[config.mk]
export PLATFORM = asap7
export DESIGN_NAME = exception_ctrl
export DESIGN_NICKNAME = d
export VERILOG_FILES = /design/src/rtl/exc_pkg.sv /design/src/rtl/exc_detect.sv /design/src/rtl/exception_ctrl.sv
export SDC_FILE = /design/constraint.sdc
export NUM_CORES = 1
export LEC_CHECK = 0
export BUFFER_PORTS_ARGS = -buffer_cell BUFx3_ASAP7_75t_R
export CORE_ASPECT_RATIO = 1.5
export CORE_MARGIN = 1.5
export CORE_UTILIZATION = 28
export CORNER = WC
export DETAILED_ROUTE_END_ITERATION = 16
export PLACE_DENSITY = 0.61
export SLEW_MARGIN = 10
export SYNTH_ARGS = -nofsm -noshare
export SYNTH_HDL_FRONTEND = slang
export SYNTH_SLANG_ARGS = --single-unit
[constraint.sdc]
# times in ps, capacitances in fF
create_clock -name clk -period 550 [get_ports clk]
set_input_delay 0 -clock clk [delete_from_list [all_inputs] [get_ports clk]]
set_output_delay 0 -clock clk [all_outputs]
set_load 5 [all_outputs]
[src/rtl/exc_pkg.sv]
// Shared cause codes, controller states and default bounds for the exception controller.
package exc_pkg;

    typedef enum logic [2:0] {
        CauseNone      = 3'd0,
        CauseSpOver    = 3'd1,
        CauseSpUnder   = 3'd2,
        CauseIllegalOp = 3'd3,
        CauseDivZero   = 3'd4,
        CauseImemFault = 3'd5,
        CauseDmemFault = 3'd6,
        CauseDouble    = 3'd7
    } cause_e;

    typedef enum logic [2:0] {StIdle, StFlush, StVector, StHandler, StReturn, StHalt} state_e;

    typedef enum logic [1:0] {StageNone, StageId, StageEx, StageMem} stage_e;

    localparam int unsigned DefSpMin      = 2047;
    localparam int unsigned DefSpMax      = 4095;
    localparam int unsigned DefImemMax    = 1048575;
    localparam int unsigned DefDmemMax    = 4095;
    localparam int unsigned DefMaxOpcode  = 11;
    localparam int unsigned DefDivOp      = 10;
    localparam int unsigned DefFlushCycles = 3;
    localparam int unsigned DefHandlerStride = 16;

    // Flush vector is {mem, ex, id}: the faulting stage and every younger one.
    function automatic logic [2:0] stage_flush(stage_e stage);
        logic [2:0] fl;
        unique case (stage)
            StageMem: fl = 3'b111;
            StageEx:  fl = 3'b011;
            StageId:  fl = 3'b001;
            default:  fl = 3'b000;
        endcase
        return fl;
    endfunction

endpackage

[src/rtl/exc_detect.sv]
// Combinational fault detection, mask qualification and oldest-stage-first priority selection.
module exc_detect
    import exc_pkg::*;
#(
    parameter int          DATA_W     = 16,
    parameter int          ADDR_W     = 32,
    parameter int unsigned SP_MIN     = DefSpMin,
    parameter int unsigned SP_MAX     = DefSpMax,
    parameter int unsigned IMEM_MAX   = DefImemMax,
    parameter int unsigned DMEM_MAX   = DefDmemMax,
    parameter int unsigned MAX_OPCODE = DefMaxOpcode,
    parameter int unsigned DIV_OP     = DefDivOp
) (
    input  logic [3:0]        id_opcode_i,
    input  logic [3:0]        ex_alu_op_i,
    input  logic [DATA_W-1:0] ex_rsrc_val_i,
    input  logic              ex_is_jmp_i,
    input  logic [ADDR_W-1:0] ex_jmp_addr_i,
    input  logic              mem_read_i,
    input  logic              mem_write_i,
    input  logic [DATA_W-1:0] mem_addr_i,
    input  logic [ADDR_W-1:0] mem_sp_i,
    input  logic [ADDR_W-1:0] pc_id_i,
    input  logic [ADDR_W-1:0] pc_ex_i,
    input  logic [ADDR_W-1:0] pc_mem_i,
    input  logic [5:0]        mask_i,
    output logic              valid_o,
    output cause_e            cause_o,
    output stage_e            stage_o,
    output logic [ADDR_W-1:0] pc_o
);

    logic sp_over, sp_under, illegal_op, div_zero, imem_fault, dmem_fault;

    // Mask bit n-1 enables cause n; a masked condition never reaches the priority chain.
    assign sp_over    = mask_i[0] && (mem_sp_i > ADDR_W'(SP_MAX));
    assign sp_under   = mask_i[1] && (mem_sp_i < ADDR_W'(SP_MIN));
    assign illegal_op = mask_i[2] && (id_opcode_i > 4'(MAX_OPCODE));
    assign div_zero   = mask_i[3] && (ex_alu_op_i == 4'(DIV_OP)) && (ex_rsrc_val_i == '0);
    assign imem_fault = mask_i[4] && ex_is_jmp_i && (ex_jmp_addr_i > ADDR_W'(IMEM_MAX));
    assign dmem_fault = mask_i[5] && (mem_read_i || mem_write_i) &&
                        (mem_addr_i > DATA_W'(DMEM_MAX));

    always_comb begin
        cause_o = CauseNone;
        stage_o = StageNone;
        if (sp_over) begin
            cause_o = CauseSpOver;
            stage_o = StageMem;
        end else if (sp_under) begin
            cause_o = CauseSpUnder;
            stage_o = StageMem;
        end else if (dmem_fault) begin
            cause_o = CauseDmemFault;
            stage_o = StageMem;
        end else if (div_zero) begin
            cause_o = CauseDivZero;
            stage_o = StageEx;
        end else if (imem_fault) begin
            cause_o = CauseImemFault;
            stage_o = StageEx;
        end else if (illegal_op) begin
            cause_o = CauseIllegalOp;
            stage_o = StageId;
        end
    end

    always_comb begin
        pc_o = '0;
        unique case (stage_o)
            StageMem: pc_o = pc_mem_i;
            StageEx:  pc_o = pc_ex_i;
            StageId:  pc_o = pc_id_i;
            default:  pc_o = '0;
        endcase
    end

    assign valid_o = (stage_o != StageNone);

endmodule

[src/rtl/exception_ctrl.sv]
// Pipeline exception controller: accept, flush, vector, handler/return sequencing and double-fault halt.
module exception_ctrl
    import exc_pkg::*;
#(
    parameter int                DATA_W         = 16,
    parameter int                ADDR_W         = 32,
    parameter int unsigned       SP_MIN         = DefSpMin,
    parameter int unsigned       SP_MAX         = DefSpMax,
    parameter int unsigned       IMEM_MAX       = DefImemMax,
    parameter int unsigned       DMEM_MAX       = DefDmemMax,
    parameter int unsigned       MAX_OPCODE     = DefMaxOpcode,
    parameter int unsigned       DIV_OP         = DefDivOp,
    parameter int unsigned       FLUSH_CYCLES   = DefFlushCycles,
    parameter logic [ADDR_W-1:0] HANDLER_BASE   = 32'h100,
    parameter int unsigned       HANDLER_STRIDE = DefHandlerStride
) (
    input  logic              clk,
    input  logic              reset,
    input  logic [3:0]        id_opcode_in,
    input  logic [3:0]        ex_alu_op_in,
    input  logic [DATA_W-1:0] ex_rsrc_val_in,
    input  logic              ex_is_jmp_in,
    input  logic [ADDR_W-1:0] ex_jmp_addr_in,
    input  logic              mem_read_in,
    input  logic              mem_write_in,
    input  logic [DATA_W-1:0] mem_addr_in,
    input  logic [ADDR_W-1:0] mem_sp_in,
    input  logic [ADDR_W-1:0] pc_id_in,
    input  logic [ADDR_W-1:0] pc_ex_in,
    input  logic [ADDR_W-1:0] pc_mem_in,
    input  logic              rti_in,
    input  logic              mask_we_in,
    input  logic [5:0]        mask_in,
    output logic              exception_out,
    output logic              flush_id_out,
    output logic              flush_ex_out,
    output logic              flush_mem_out,
    output logic              pc_load_out,
    output logic [ADDR_W-1:0] target_pc_out,
    output logic [ADDR_W-1:0] epc_out,
    output logic [2:0]        cause_out,
    output logic              in_handler_out,
    output logic              halted_out,
    output logic [7:0]        exc_count_out
);

    localparam int unsigned CntW = (FLUSH_CYCLES > 1) ? $clog2(FLUSH_CYCLES) : 1;

    state_e            state_q;
    cause_e            cause_q;
    logic [ADDR_W-1:0] epc_q, target_q;
    logic [7:0]        count_q;
    logic [5:0]        mask_q;
    logic [2:0]        flush_q;
    logic [CntW-1:0]   flush_cnt_q;
    logic              exc_pulse_q, pc_load_q, in_handler_q, halted_q;

    logic              det_valid;
    cause_e            det_cause;
    stage_e            det_stage;
    logic [ADDR_W-1:0] det_pc;
    logic [ADDR_W-1:0] vector_pc;
    logic              in_service;

    exc_detect #(
        .DATA_W     (DATA_W),
        .ADDR_W     (ADDR_W),
        .SP_MIN     (SP_MIN),
        .SP_MAX     (SP_MAX),
        .IMEM_MAX   (IMEM_MAX),
        .DMEM_MAX   (DMEM_MAX),
        .MAX_OPCODE (MAX_OPCODE),
        .DIV_OP     (DIV_OP)
    ) u_detect (
        .id_opcode_i   (id_opcode_in),
        .ex_alu_op_i   (ex_alu_op_in),
        .ex_rsrc_val_i (ex_rsrc_val_in),
        .ex_is_jmp_i   (ex_is_jmp_in),
        .ex_jmp_addr_i (ex_jmp_addr_in),
        .mem_read_i    (mem_read_in),
        .mem_write_i   (mem_write_in),
        .mem_addr_i    (mem_addr_in),
        .mem_sp_i      (mem_sp_in),
        .pc_id_i       (pc_id_in),
        .pc_ex_i       (pc_ex_in),
        .pc_mem_i      (pc_mem_in),
        .mask_i        (mask_q),
        .valid_o       (det_valid),
        .cause_o       (det_cause),
        .stage_o       (det_stage),
        .pc_o          (det_pc)
    );

    assign vector_pc  = HANDLER_BASE + ADDR_W'(HANDLER_STRIDE) * ADDR_W'(cause_q);
    assign in_service = (state_q == StFlush) || (state_q == StVector) ||
                        (state_q == StHandler) || (state_q == StReturn);

    always_ff @(posedge clk) begin
        if (reset) begin
            state_q      <= StIdle;
            cause_q      <= CauseNone;
            epc_q        <= '0;
            target_q     <= '0;
            count_q      <= '0;
            mask_q       <= '1;
            flush_q      <= '0;
            flush_cnt_q  <= '0;
            exc_pulse_q  <= 1'b0;
            pc_load_q    <= 1'b0;
            in_handler_q <= 1'b0;
            halted_q     <= 1'b0;
        end else begin
            if (mask_we_in) begin
                mask_q <= mask_in;
            end
            exc_pulse_q <= 1'b0;
            pc_load_q   <= 1'b0;
            target_q    <= '0;
            // A fault while servicing another one wins over everything, including rti_in.
            if (in_service && det_valid) begin
                state_q      <= StHalt;
                cause_q      <= CauseDouble;
                halted_q     <= 1'b1;
                flush_q      <= 3'b111;
                in_handler_q <= 1'b0;
            end else begin
                unique case (state_q)
                    StIdle: begin
                        if (det_valid) begin
                            state_q     <= StFlush;
                            cause_q     <= det_cause;
                            epc_q       <= det_pc;
                            exc_pulse_q <= 1'b1;
                            flush_q     <= stage_flush(det_stage);
                            flush_cnt_q <= CntW'(FLUSH_CYCLES - 1);
                            if (count_q != 8'hFF) begin
                                count_q <= count_q + 8'd1;
                            end
                        end
                    end
                    StFlush: begin
                        if (flush_cnt_q == '0) begin
                            state_q   <= StVector;
                            flush_q   <= '0;
                            pc_load_q <= 1'b1;
                            target_q  <= vector_pc;
                        end else begin
                            flush_cnt_q <= flush_cnt_q - CntW'(1);
                        end
                    end
                    StVector: begin
                        state_q      <= StHandler;
                        in_handler_q <= 1'b1;
                    end
                    StHandler: begin
                        if (rti_in) begin
                            state_q      <= StReturn;
                            in_handler_q <= 1'b0;
                            pc_load_q    <= 1'b1;
                            target_q     <= epc_q;
                        end
                    end
                    StReturn: state_q <= StIdle;
                    StHalt:   state_q <= StHalt;
                    default:  state_q <= StIdle;
                endcase
            end
        end
    end

    assign exception_out  = exc_pulse_q;
    assign flush_id_out   = flush_q[0];
    assign flush_ex_out   = flush_q[1];
    assign flush_mem_out  = flush_q[2];
    assign pc_load_out    = pc_load_q;
    assign target_pc_out  = target_q;
    assign epc_out        = epc_q;
    assign cause_out      = cause_q;
    assign in_handler_out = in_handler_q;
    assign halted_out     = halted_q;
    assign exc_count_out  = count_q;

endmodule
==> flow_summary.json, run 1 <==
{
  "outcome": "completed",
  "crit_fanout": 8,
  "clk_pin_slew_ps": 40,
  "std_cell_rows": 70,
  "slew_headroom_pct": 38.5,
  "rrSetupSlack_ps": 18,
  "grt_start_max_net_pins": 40,
  "start_kind": "flip-flop",
  "ys_async_sr_fraction_pct": 0,
  "fin_nets": 1063,
  "stdcell_area_um2": 99.0,
  "port_buffers": 260,
  "routed_wl_um": 2040,
  "die_h_um": 22.2,
  "wl_m2_um": 643,
  "synth_top_cells_by_count": "INVx1 (99), DFFHQNx1 (93), NAND2x1 (50), OA211x2 (40), NOR2x1 (33)",
  "die_width_um": 15.8,
  "syn_area_um2": 68.5,
  "power_uw": 642,
  "rsz0062_at_grt": "no",
  "synthesis.nets": 751,
  "start_util_pct": 28.5,
  "dieArea_um2": 350,
  "cts-buffers-inserted": 9,
  "clock-sinks": 93,
  "critical_path_arrival_ps": 622,
  "routedWlPerCell_um": 2.06,
  "clk_latency_ps": 97,
  "setup_violations": 0,
  "fin_crit_sh_pct": 96.7,
  "gp_congestion": 0.537,
  "diodes": 0,
  "p_per_area_nw_per_um2": 6490,
  "route.m3.wl_um": 957,
  "fin_skew_ps": 7.02,
  "setup-tns-final_ps": 0,
  "yosysTopAreaCell": "DFFHQNx1",
  "grt_pass1_vias": 5997,
  "ys_ff_latch": 93,
  "drtPass1Iterations": 3,
  "io_pins": 295,
  "ys_seq_area_share_pct": 39.6,
  "holdCritPathClass": "primary input to flip-flop",
  "cts.path.max_buffers": 2,
  "synth_area_per_cell_um2": 0.127,
  "area_delta_synth_final_pct": 44.4,
  "fin_cells": 993,
  "cts_max_level": 3,
  "dr_total_vias": 5952,
  "slew_violations": 0,
  "synth_area_leaders": "DFFHQNx1 (40%), AO222x2 (8.2%), OA211x2 (6.8%), NAND2x1 (6.4%), INVx1 (6.3%)",
  "peakVddDrop_v": 0.00144,
  "yosysWarnings": 1,
  "design.core.area_um2": 241,
  "m4_length_um": 202,
  "filler_cell_count": 1243,
  "layout-drive-gt1-share_pct": 58.0,
  "cts_tree": "built",
  "yosysMostFrequentCell": "INVx1",
  "placed_area_um2": 90.1,
  "drc_errors": 0,
  "routed_via_density": 5.99,
  "fmax_mhz": 1880,
  "ys_types": 34,
  "worst_pin_slew_ps": 197,
  "p_leak_nw": 1300,
  "cp_data_required_time_ps": 641,
  "clockRootBuffer": "BUFx4",
  "dp_hpwl_um": 1600,
  "period_minus_slack_ps": 532,
  "synth.top_cell.area_share_pct": 39.6,
  "detail-route-antenna-nets": 0,
  "grt_use_total_pct": 6.91,
  "grt_pass1_wl_um": 2990,
  "ys.flop_type": "DFFHQNx1",
  "maxCapViolCount": 0,
  "grt-ovfl-total": 0,
  "hold_viol_final": 0,
  "end_kind": "flip-flop",
  "dp.cells": 883,
  "drt-initial-drc-count": 100,
  "syn_inst": 538,
  "worstSetupPathType": "flip-flop to flip-flop"
}
## cell usage in the layout (no fill, tap or decap), types with 2 or more instances in the layout
cell type,count
NAND2x1,50
BUFx4f,3
BUFx4,9
AOI21x1,4
OA21x2,8
BUFx10,3
AND4x1,4
NAND2x2,2
OR5x1,7
AO21x1,17
XNOR2x2,2
AND2x2,8
DFFHQNx1,93
BUFx6f,5
OAI22x1,3
BUFx2,103
BUFx3,261
OAI21x1,7
OA211x2,40
INVx1,98
OR2x2,11
OR3x1,14
AND3x1,10
NOR2x1,33
OR4x1,13
AO222x2,32
## report_power, final
group	leakage [nW]	switching (mW)	total, mW	internal (mW)
logic	1020	0.156	0.301	0.143
registers	254	0.0331	0.250	0.217
clock network	28.1	0.0496	0.0911	0.0415
total	1300	0.239	0.642	0.401
## critical path: stages (launching register included)
cell,delay (ps)
DFFHQNx1,88
OR4x1,55
OR5x1,81
NAND2x2,38
AOI211x1,30
BUFx6f,48
BUFx10,38
AO222x2,63
BUFx2,31
OA211x2,47
## per-stage QoR
stage | hold slack (ps) | setup WS, ps | util, %
6_report | 4.37 | 18.4 | 41.1
3_5_place_dp | 48.0 | 9.97 | 37.4
5_1_grt | 0.551 | 3.30 | 41.1
3_3_place_gp | 48.8 | 16.5 | 37.4
2_1_floorplan | 26.8 | 37.2 | -
4_1_cts | 1.35 | 6.77 | 40.8
## timing repair
action	CTS	global route
hold buffers	89	0
setup buffers	0	4
resized for setup	0	6
endpoints found under the hold margin	44	0
endpoints found under the setup margin	0	21
## final cells by class
class | instances | area (um^2) | share of cell area (%)
Multi-Input combinational cell | 276 | 30.4 | 30.7
Sequential cell | 93 | 27.1 | 27.4
Timing Repair Buffer | 371 | 31.4 | 31.8
Clock buffer | 14 | 1.63 | 1.65
Inverter | 99 | 4.34 | 4.39
Tap cell | 140 | 4.08 | 4.12
## layer usage
metal / up-vias / share of wire, % / track usage (%)
M7: - / 0 / 0
M6: 0 / 0 / 0
M5: 0 / 12 / 5.07
M4: 172 / 9.9 / 2.86
M3: 385 / 47 / 14.1
M2: 2970 / 32 / 12.0
M1: 2425 / - / -
## state kept, by name, indices dropped and copies added (netlist names)
signal / count
exc_count_out: 8
flush_q: 3
cause_out: 3
pc_load_out: 1
state_q: 3
target_pc_out: 32
flush_cnt_q: 2
halted_out: 1
in_handler_out: 1
exception_out: 1
mask_q: 6
epc_out: 32
## final timing paths
| path | start | to | depth (start not counted) |
|---|---|---|---|
| min | mask_we_in | mask_q[3] | 4 |
| max reg2reg | mask_q[3] | epc_out[23] | 9 |
| min reg2reg | epc_out[6] | target_pc_out[6] | 1 |
| max | mask_q[3] | epc_out[23] | 9 |
## cells by family after synthesis
family	count (synthesis)	synth area share [%]
DFF	93	39.6
buffers and inverters	169	16.1
and+or+nand+nor	154	20.6
xor gates and xnor gates	2	0.468
AOI/OAI and AO/OA	120	23.2
Power figures use the tool's default switching activity.
==> run 2, diff against run 1 <==
==> constraint.sdc (replaced) <==
# times in ps, capacitances in fF
create_clock -name clk -period 515 [get_ports clk]
set_input_delay 0 -clock clk [delete_from_list [all_inputs] [get_ports clk]]
set_output_delay 0 -clock clk [all_outputs]
set_load 5 [all_outputs]
==> run 2 against run 1 <==
- sequential share of layout area shrank 0.53 points
- core utilization rose by 0.81 points
- clock-buffer cell count rose by 1
- critical endpoint is now state_q[1]
- largest power group unchanged
==> flow_summary.json, run 2 (synthesis results as in run 1) <==
{
  "die_h_um": 22.2,
  "grt_pass1_wl_um": 3130,
  "fin_cells": 1021,
  "clk_latency_ps": 97,
  "stdcell_area_um2": 101,
  "rsz0062_at_grt": "no",
  "routed_via_density": 5.98,
  "grt_pass1_vias": 6221,
  "clk_pin_slew_ps": 41,
  "setup_violations": 0,
  "fin_ws_ps": 24.5,
  "clock-sinks": 93,
  "swShare_pct": 37.4,
  "die_width_um": 15.8,
  "cts_max_level": 3,
  "area_delta_synth_final_pct": 47.3,
  "placed_area_um2": 90.7,
  "detail-route-antenna-nets": 0,
  "layout-drive-gt1-share_pct": 59.4,
  "critical_path_arrival_ps": 567,
  "critPathLaunch": "mask_q[1]",
  "layout_common_cells": "BUFx3 (264), BUFx2 (130), INVx1 (98)",
  "start_util_pct": 28.5,
  "gp_congestion": 0.546,
  "dp_hpwl_um": 1640,
  "p_per_area_nw_per_um2": 6840,
  "p_seq_share_pct": 38.5,
  "fin_skew_ps": 6.97,
  "intPower_uw": 431,
  "period_minus_slack_ps": 490,
  "clockRootBuffer": "BUFx4",
  "outcome": "completed",
  "crit_end": "state_q[1]",
  "cts_tree": "built",
  "diodes": 0,
  "hold_viol_final": 0,
  "final_common_cell": "BUFx3",
  "preCtsSetupSlack_ps": -2.99,
  "dieArea_um2": 350,
  "holdCritPathClass": "primary input to flip-flop",
  "drc_errors": 0,
  "cts-buffers-inserted": 9,
  "peakVddDrop_v": 0.00176,
  "p_sw_uw": 258,
  "rrSetupSlack_ps": 25,
  "cp_data_required_time_ps": 591,
  "fin_nets": 1090,
  "routed_wl_um": 2090,
  "pwr-share-comb_pct": 47.6,
  "grt-ovfl-total": 0,
  "wl_m2_um": 671,
  "drt-initial-drc-count": 107,
  "drtPass1Iterations": 4,
  "cts.path.max_buffers": 2,
  "multi_input_area_um2": 30.4,
  "end_kind": "flip-flop",
  "port_buffers": 260,
  "crit_fanout": 7,
  "rr_endpoint": "state_q[1]",
  "fin_crit_sh_pct": 95.2,
  "design.core.area_um2": 241,
  "grt_use_total_pct": 7.24,
  "dr_total_vias": 6103,
  "slew_headroom_pct": 31.5,
  "ff2ff_path_depth": 8,
  "power_frac_clock_pct": 13.9,
  "p_leak_nw": 1320,
  "m4_length_um": 199,
  "start_kind": "flip-flop",
  "regArea_um2": 27.1,
  "routedWlPerCell_um": 2.05,
  "filler_cell_count": 1225,
  "r2r_start": "mask_q[1]",
  "dp.cells": 890,
  "std_cell_rows": 70,
  "maxCapViolCount": 0,
  "io_pins": 295,
  "grt_start_max_net_pins": 44,
  "worst_pin_slew_ps": 219,
  "route.m3.wl_um": 978,
  "fmax_mhz": 2040,
  "worstSetupPathType": "flip-flop to flip-flop",
  "slew_violations": 0
}
## run 2: changes by cell type in the layout (fill, tap and decap cells not counted)
| cell | before | now |
|---|---|---|
| BUFx4f | 3 | 4 |
| BUFx2 | 103 | 130 |
| BUFx3 | 261 | 264 |
| BUFx5 | 1 | 0 |
| BUFx6f | 5 | 3 |
## run 2: routing by layer
layer / up-vias / track usage [%]
M2: 3052 / 12.8
M5: 2 / 4.97
M6: 0 / 0
M7: - / 0
M1: 2480 / -
M4: 190 / 3.00
M3: 379 / 14.8
## run 2: area by class of cell
cell class	count	area share, %
timing repair buffer	398	33.1
multi-input combinational	276	30.1
sequential	93	26.9
inverter	99	4.31
tap	140	4.05
clock buffer	15	1.60
## run 2: worst min path at each step
stage | from | to | slack (ps) | cells past startpoint
after floorplan | reset | flush_q[2] | 27 | 2
after global placement | reset | state_q[2] | 48 | 2
after detailed placement | reset | state_q[2] | 48 | 2
after CTS | mask_we_in | mask_q[3] | 0.05 | 4
after global routing | pc_ex_in[11] | epc_out[11] | 0.5 | 4
final | mask_we_in | mask_q[1] | 4 | 4
## run 2: stage by stage
stage	utilization (%)	hold WS (ps)	total power, mW	setup TNS, ps
after global placement	37.6	47.8	0.589	0
after detailed placement	37.6	48.0	0.589	-27.6
final	41.9	4.18	0.691	0
after CTS	41.7	0.0506	0.695	0
after global routing	41.9	0.467	0.719	0
after floorplan	-	26.8	0.539	0
## run 2: worst max-delay path, cell delays in order (launching register included)
cell and delay, ps:
DFFHQNx1 91, OR2x2 38, AO31x2 37, OA31x2 57, AND4x1 70, BUFx3 48, AO21x1 49, AND2x2 38
OA211x2 39
## run 2: what timing repair did
action / 4_1_cts / 5_1_grt
resized for setup: 0 / 5
setup buffers: 0 / 0
endpoints found under the hold margin: 46 / 2
endpoints found under the setup margin: 0 / 15
hold buffers: 113 / 3
## run 2: power groups by stage
stage / Clock [mW] / Sequential (mW) / Combinational (mW)
2_1_floorplan: 0 / 0.270 / 0.268
3_3_place_gp: 0 / 0.274 / 0.316
3_5_place_dp: 0 / 0.274 / 0.315
4_1_cts: 0.0991 / 0.266 / 0.329
5_1_grt: 0.104 / 0.269 / 0.346
6_report: 0.0963 / 0.266 / 0.329
==> run 3, diff against run 2 <==
--- a/config.mk
+++ b/config.mk
@@ -5,13 +5,14 @@
 export SDC_FILE = /design/constraint.sdc
 export NUM_CORES = 1
 export LEC_CHECK = 0
+export ABC_AREA = 1
 export BUFFER_PORTS_ARGS = -buffer_cell BUFx3_ASAP7_75t_R
 export CORE_ASPECT_RATIO = 1.5
 export CORE_MARGIN = 1.5
 export CORE_UTILIZATION = 28
 export CORNER = WC
 export DETAILED_ROUTE_END_ITERATION = 16
-export PLACE_DENSITY = 0.61
+export PLACE_DENSITY = 0.6
 export SLEW_MARGIN = 10
 export SYNTH_ARGS = -nofsm -noshare
 export SYNTH_HDL_FRONTEND = slang
==> run 3 against run 2 <==
- area after synthesis rose by 7.6%
- clock power is 78% higher
- routed wire length up 31%
- combinational power up 28%
- clock-buffer cell count stayed put
- worst hold slack worse by 1.8 ps
- via count rose by 30%
- synthesized cell count up 10%
- critical path depth increased by 2
- die area grew 6.3%
- register-to-register slack lost 4 ps
- critical path type unchanged
- critical endpoint is now target_pc_out[25]
==> flow_summary.json, run 3 <==
{
  "min_from": "pc_mem_in[4]",
  "p_seq_share_pct": 29.5,
  "hold_depth": 6,
  "critical_path_arrival_ps": 590,
  "port_buffers": 260,
  "drtPass1Iterations": 4,
  "fin_nets": 1434,
  "grt-ovfl-total": 0,
  "power_uw": 839,
  "fin_skew_ps": 7.81,
  "grt_pass1_vias": 6893,
  "die_width_um": 16.2,
  "dr_total_vias": 7924,
  "outcome": "completed",
  "cts-buffers-inserted": 9,
  "diodes": 0,
  "design.core.area_um2": 261,
  "swShare_pct": 37.9,
  "layout_common_cells": "BUFx2 (377), BUFx3 (263), INVx1 (114)",
  "dieArea_um2": 372,
  "rsz0062_at_grt": "no",
  "area_delta_synth_final_pct": 76.9,
  "hold_viol_final": 0,
  "cp_data_required_time_ps": 611,
  "yosysWarnings": 1,
  "synth_area_per_cell_um2": 0.124,
  "clockRootBuffer": "BUFx4",
  "rr_endpoint": "target_pc_out[25]",
  "routedWlPerCell_um": 1.99,
  "grt_start_max_net_pins": 53,
  "routed_via_density": 5.78,
  "route.m3.wl_um": 1380,
  "yosysMostFrequentCell": "INVx1",
  "fmax_mhz": 2020,
  "synthesis.nets": 806,
  "grt_use_total_pct": 7.66,
  "ys_types": 31,
  "drc_errors": 0,
  "syn_area_um2": 73.7,
  "start_util_pct": 28.3,
  "ys_ff_latch": 93,
  "period_minus_slack_ps": 494,
  "routed_wl_um": 2740,
  "yosysTopAreaCell": "DFFHQNx1",
  "start_kind": "flip-flop",
  "end_kind": "flip-flop",
  "slew_violations": 0,
  "p_per_area_nw_per_um2": 6440,
  "pwr-share-comb_pct": 50.1,
  "ys_async_sr_fraction_pct": 0,
  "peakVddDrop_v": 0.00170,
  "r2r_start": "mask_q[5]",
  "cts_tree": "built",
  "clk_latency_ps": 100,
  "slew_headroom_pct": 48.1,
  "wl_m2_um": 912,
  "ys.flop_type": "DFFHQNx1",
  "holdCritPathClass": "primary input to flip-flop",
  "filler_cell_count": 1165,
  "ys_seq_area_share_pct": 36.8,
  "cts.path.max_buffers": 2,
  "synth.top_cell.area_share_pct": 36.8,
  "io_pins": 295,
  "worstSetupPathType": "flip-flop to flip-flop",
  "synth_area_leaders": "DFFHQNx1 (37%), AOI21x1 (13%), INVx1 (6.8%), AOI22x1 (6.3%), AO21x1 (5.6%)",
  "min_delay_worst_endpoint": "epc_out[4]",
  "std_cell_rows": 73,
  "setup-tns-final_ps": 0,
  "gp_congestion": 0.539,
  "p_leak_nw": 1720,
  "worst_pin_slew_ps": 166,
  "drt-initial-drc-count": 93,
  "grt_pass1_wl_um": 3600,
  "fin_crit_sh_pct": 96.0,
  "detail-route-antenna-nets": 0,
  "maxCapViolCount": 0,
  "die_h_um": 22.9,
  "ff2ff_path_depth": 10,
  "setup_violations": 0,
  "dp_hpwl_um": 1800,
  "intPower_uw": 520,
  "p_sw_uw": 318,
  "rrSetupSlack_ps": 21,
  "m4_length_um": 339,
  "crit_fanout": 15,
  "final_common_cell": "BUFx2",
  "clk_pin_slew_ps": 47,
  "clock-sinks": 93,
  "syn_inst": 593,
  "cts_max_level": 3,
  "layout-drive-gt1-share_pct": 57.8,
  "synth_top_cells_by_count": "INVx1 (115), DFFHQNx1 (93), AOI21x1 (83), AO21x1 (47), NOR2x1 (45)",
  "power_frac_clock_pct": 20.4
}
[run 3: changes by cell type in the layout (fill, tap and decap cells not counted), moves of 16 or more]
cell | previous run | this run
AOI22x1 | 0 | 32
AO222x2 | 32 | 0
OA211x2 | 40 | 1
AOI21x1 | 4 | 83
INVx1 | 98 | 114
BUFx2 | 130 | 377
AO21x1 | 17 | 47
AND3x1 | 10 | 28
NAND2x1 | 50 | 30
[run 3: cells by family after synthesis]
kind of cell / Yosys count / synth area share [%]
buf+inv: 147 / 10.7
compound gates: 197 / 30.8
flops: 93 / 36.8
xor+xnor: 6 / 1.31
simple gates: 150 / 20.5
[run 3: final cells by class]
cell class                 instances  area, um^2  area share [%]
timing repair inverter             1      0.0875          0.0671
inverter                         116        5.16            3.96
multi-input combinational        353        38.8            29.7
clock buffer                      15        3.31            2.54
timing repair buffer             647        51.6            39.5
tap                              146        4.26            3.26
sequential                        93        27.1            20.8
clock inverter                     1       0.117          0.0894
[run 3: how the worst max path moves through the flow]
stage	start	end	slack, ps	cells after the start
final	mask_q[5]	target_pc_out[25]	21	10
after floorplan	mask_q[4]	target_pc_out[23]	40	13
after CTS	mask_q[3]	target_pc_out[23]	6	10
after global placement	mask_q[3]	target_pc_out[29]	9	10
after detailed placement	mask_q[3]	target_pc_out[23]	4	10
after global routing	mask_q[3]	target_pc_out[18]	0.9	10
[run 3: timing repair]
action                                  4_1_cts  5_1_grt
endpoints found under the setup margin       10       64
gates cloned                                  0        2
hold buffers                                200      169
hold endpoints to repair                     51       32
setup buffers                                 0        4
resized for setup                             1        7
[run 3: stage by stage]
| stage | instances | cell area, um^2 | hold WS [ps] | util [%] | setup slack [ps] |
|---|---|---|---|---|---|
| after detailed placement | 981 | 99.4 | 35.9 | 38.1 | 4.47 |
| after global placement | 981 | 99.4 | 35.5 | 38.1 | 9.46 |
| after floorplan | 593 | 73.7 | 9.48 | - | 39.6 |
| final | 1372 | 130 | 2.40 | 50.0 | 20.6 |
| after CTS | 1197 | 117 | -77.4 | 45.0 | 6.45 |
| after global routing | 1372 | 130 | -1.02 | 50.0 | 0.899 |
[run 3: worst max-delay path: stages (launching register included)]
cell	delay, ps
DFFHQNx1	91
INVx1	20
OA21x2	34
NAND2x1	22
NAND3x1	42
NOR2x2	41
AOI21x1	41
NAND2x2	41
NAND2x2	52
INVx6	38
AND3x4	53
[run 3: routing by layer]
metal	global-route usage (%)	part of all wire (%)	vias to the layer above
M1	-	-	3192
M7	0	0	-
M6	0	0	0
M2	14.8	33	4061
M5	2.16	3.9	0
M4	4.23	12	114
M3	16.1	50	557
[run 3: power by group through the flow]
stage                     Sequential (mW)  Combinational (mW)  Clock [mW]
final                               0.247               0.421       0.171
after global routing                0.249               0.441       0.179
after CTS                           0.247               0.383       0.174
after detailed placement            0.255               0.351           0
after global placement              0.254               0.351           0
after floorplan                     0.252               0.260           0
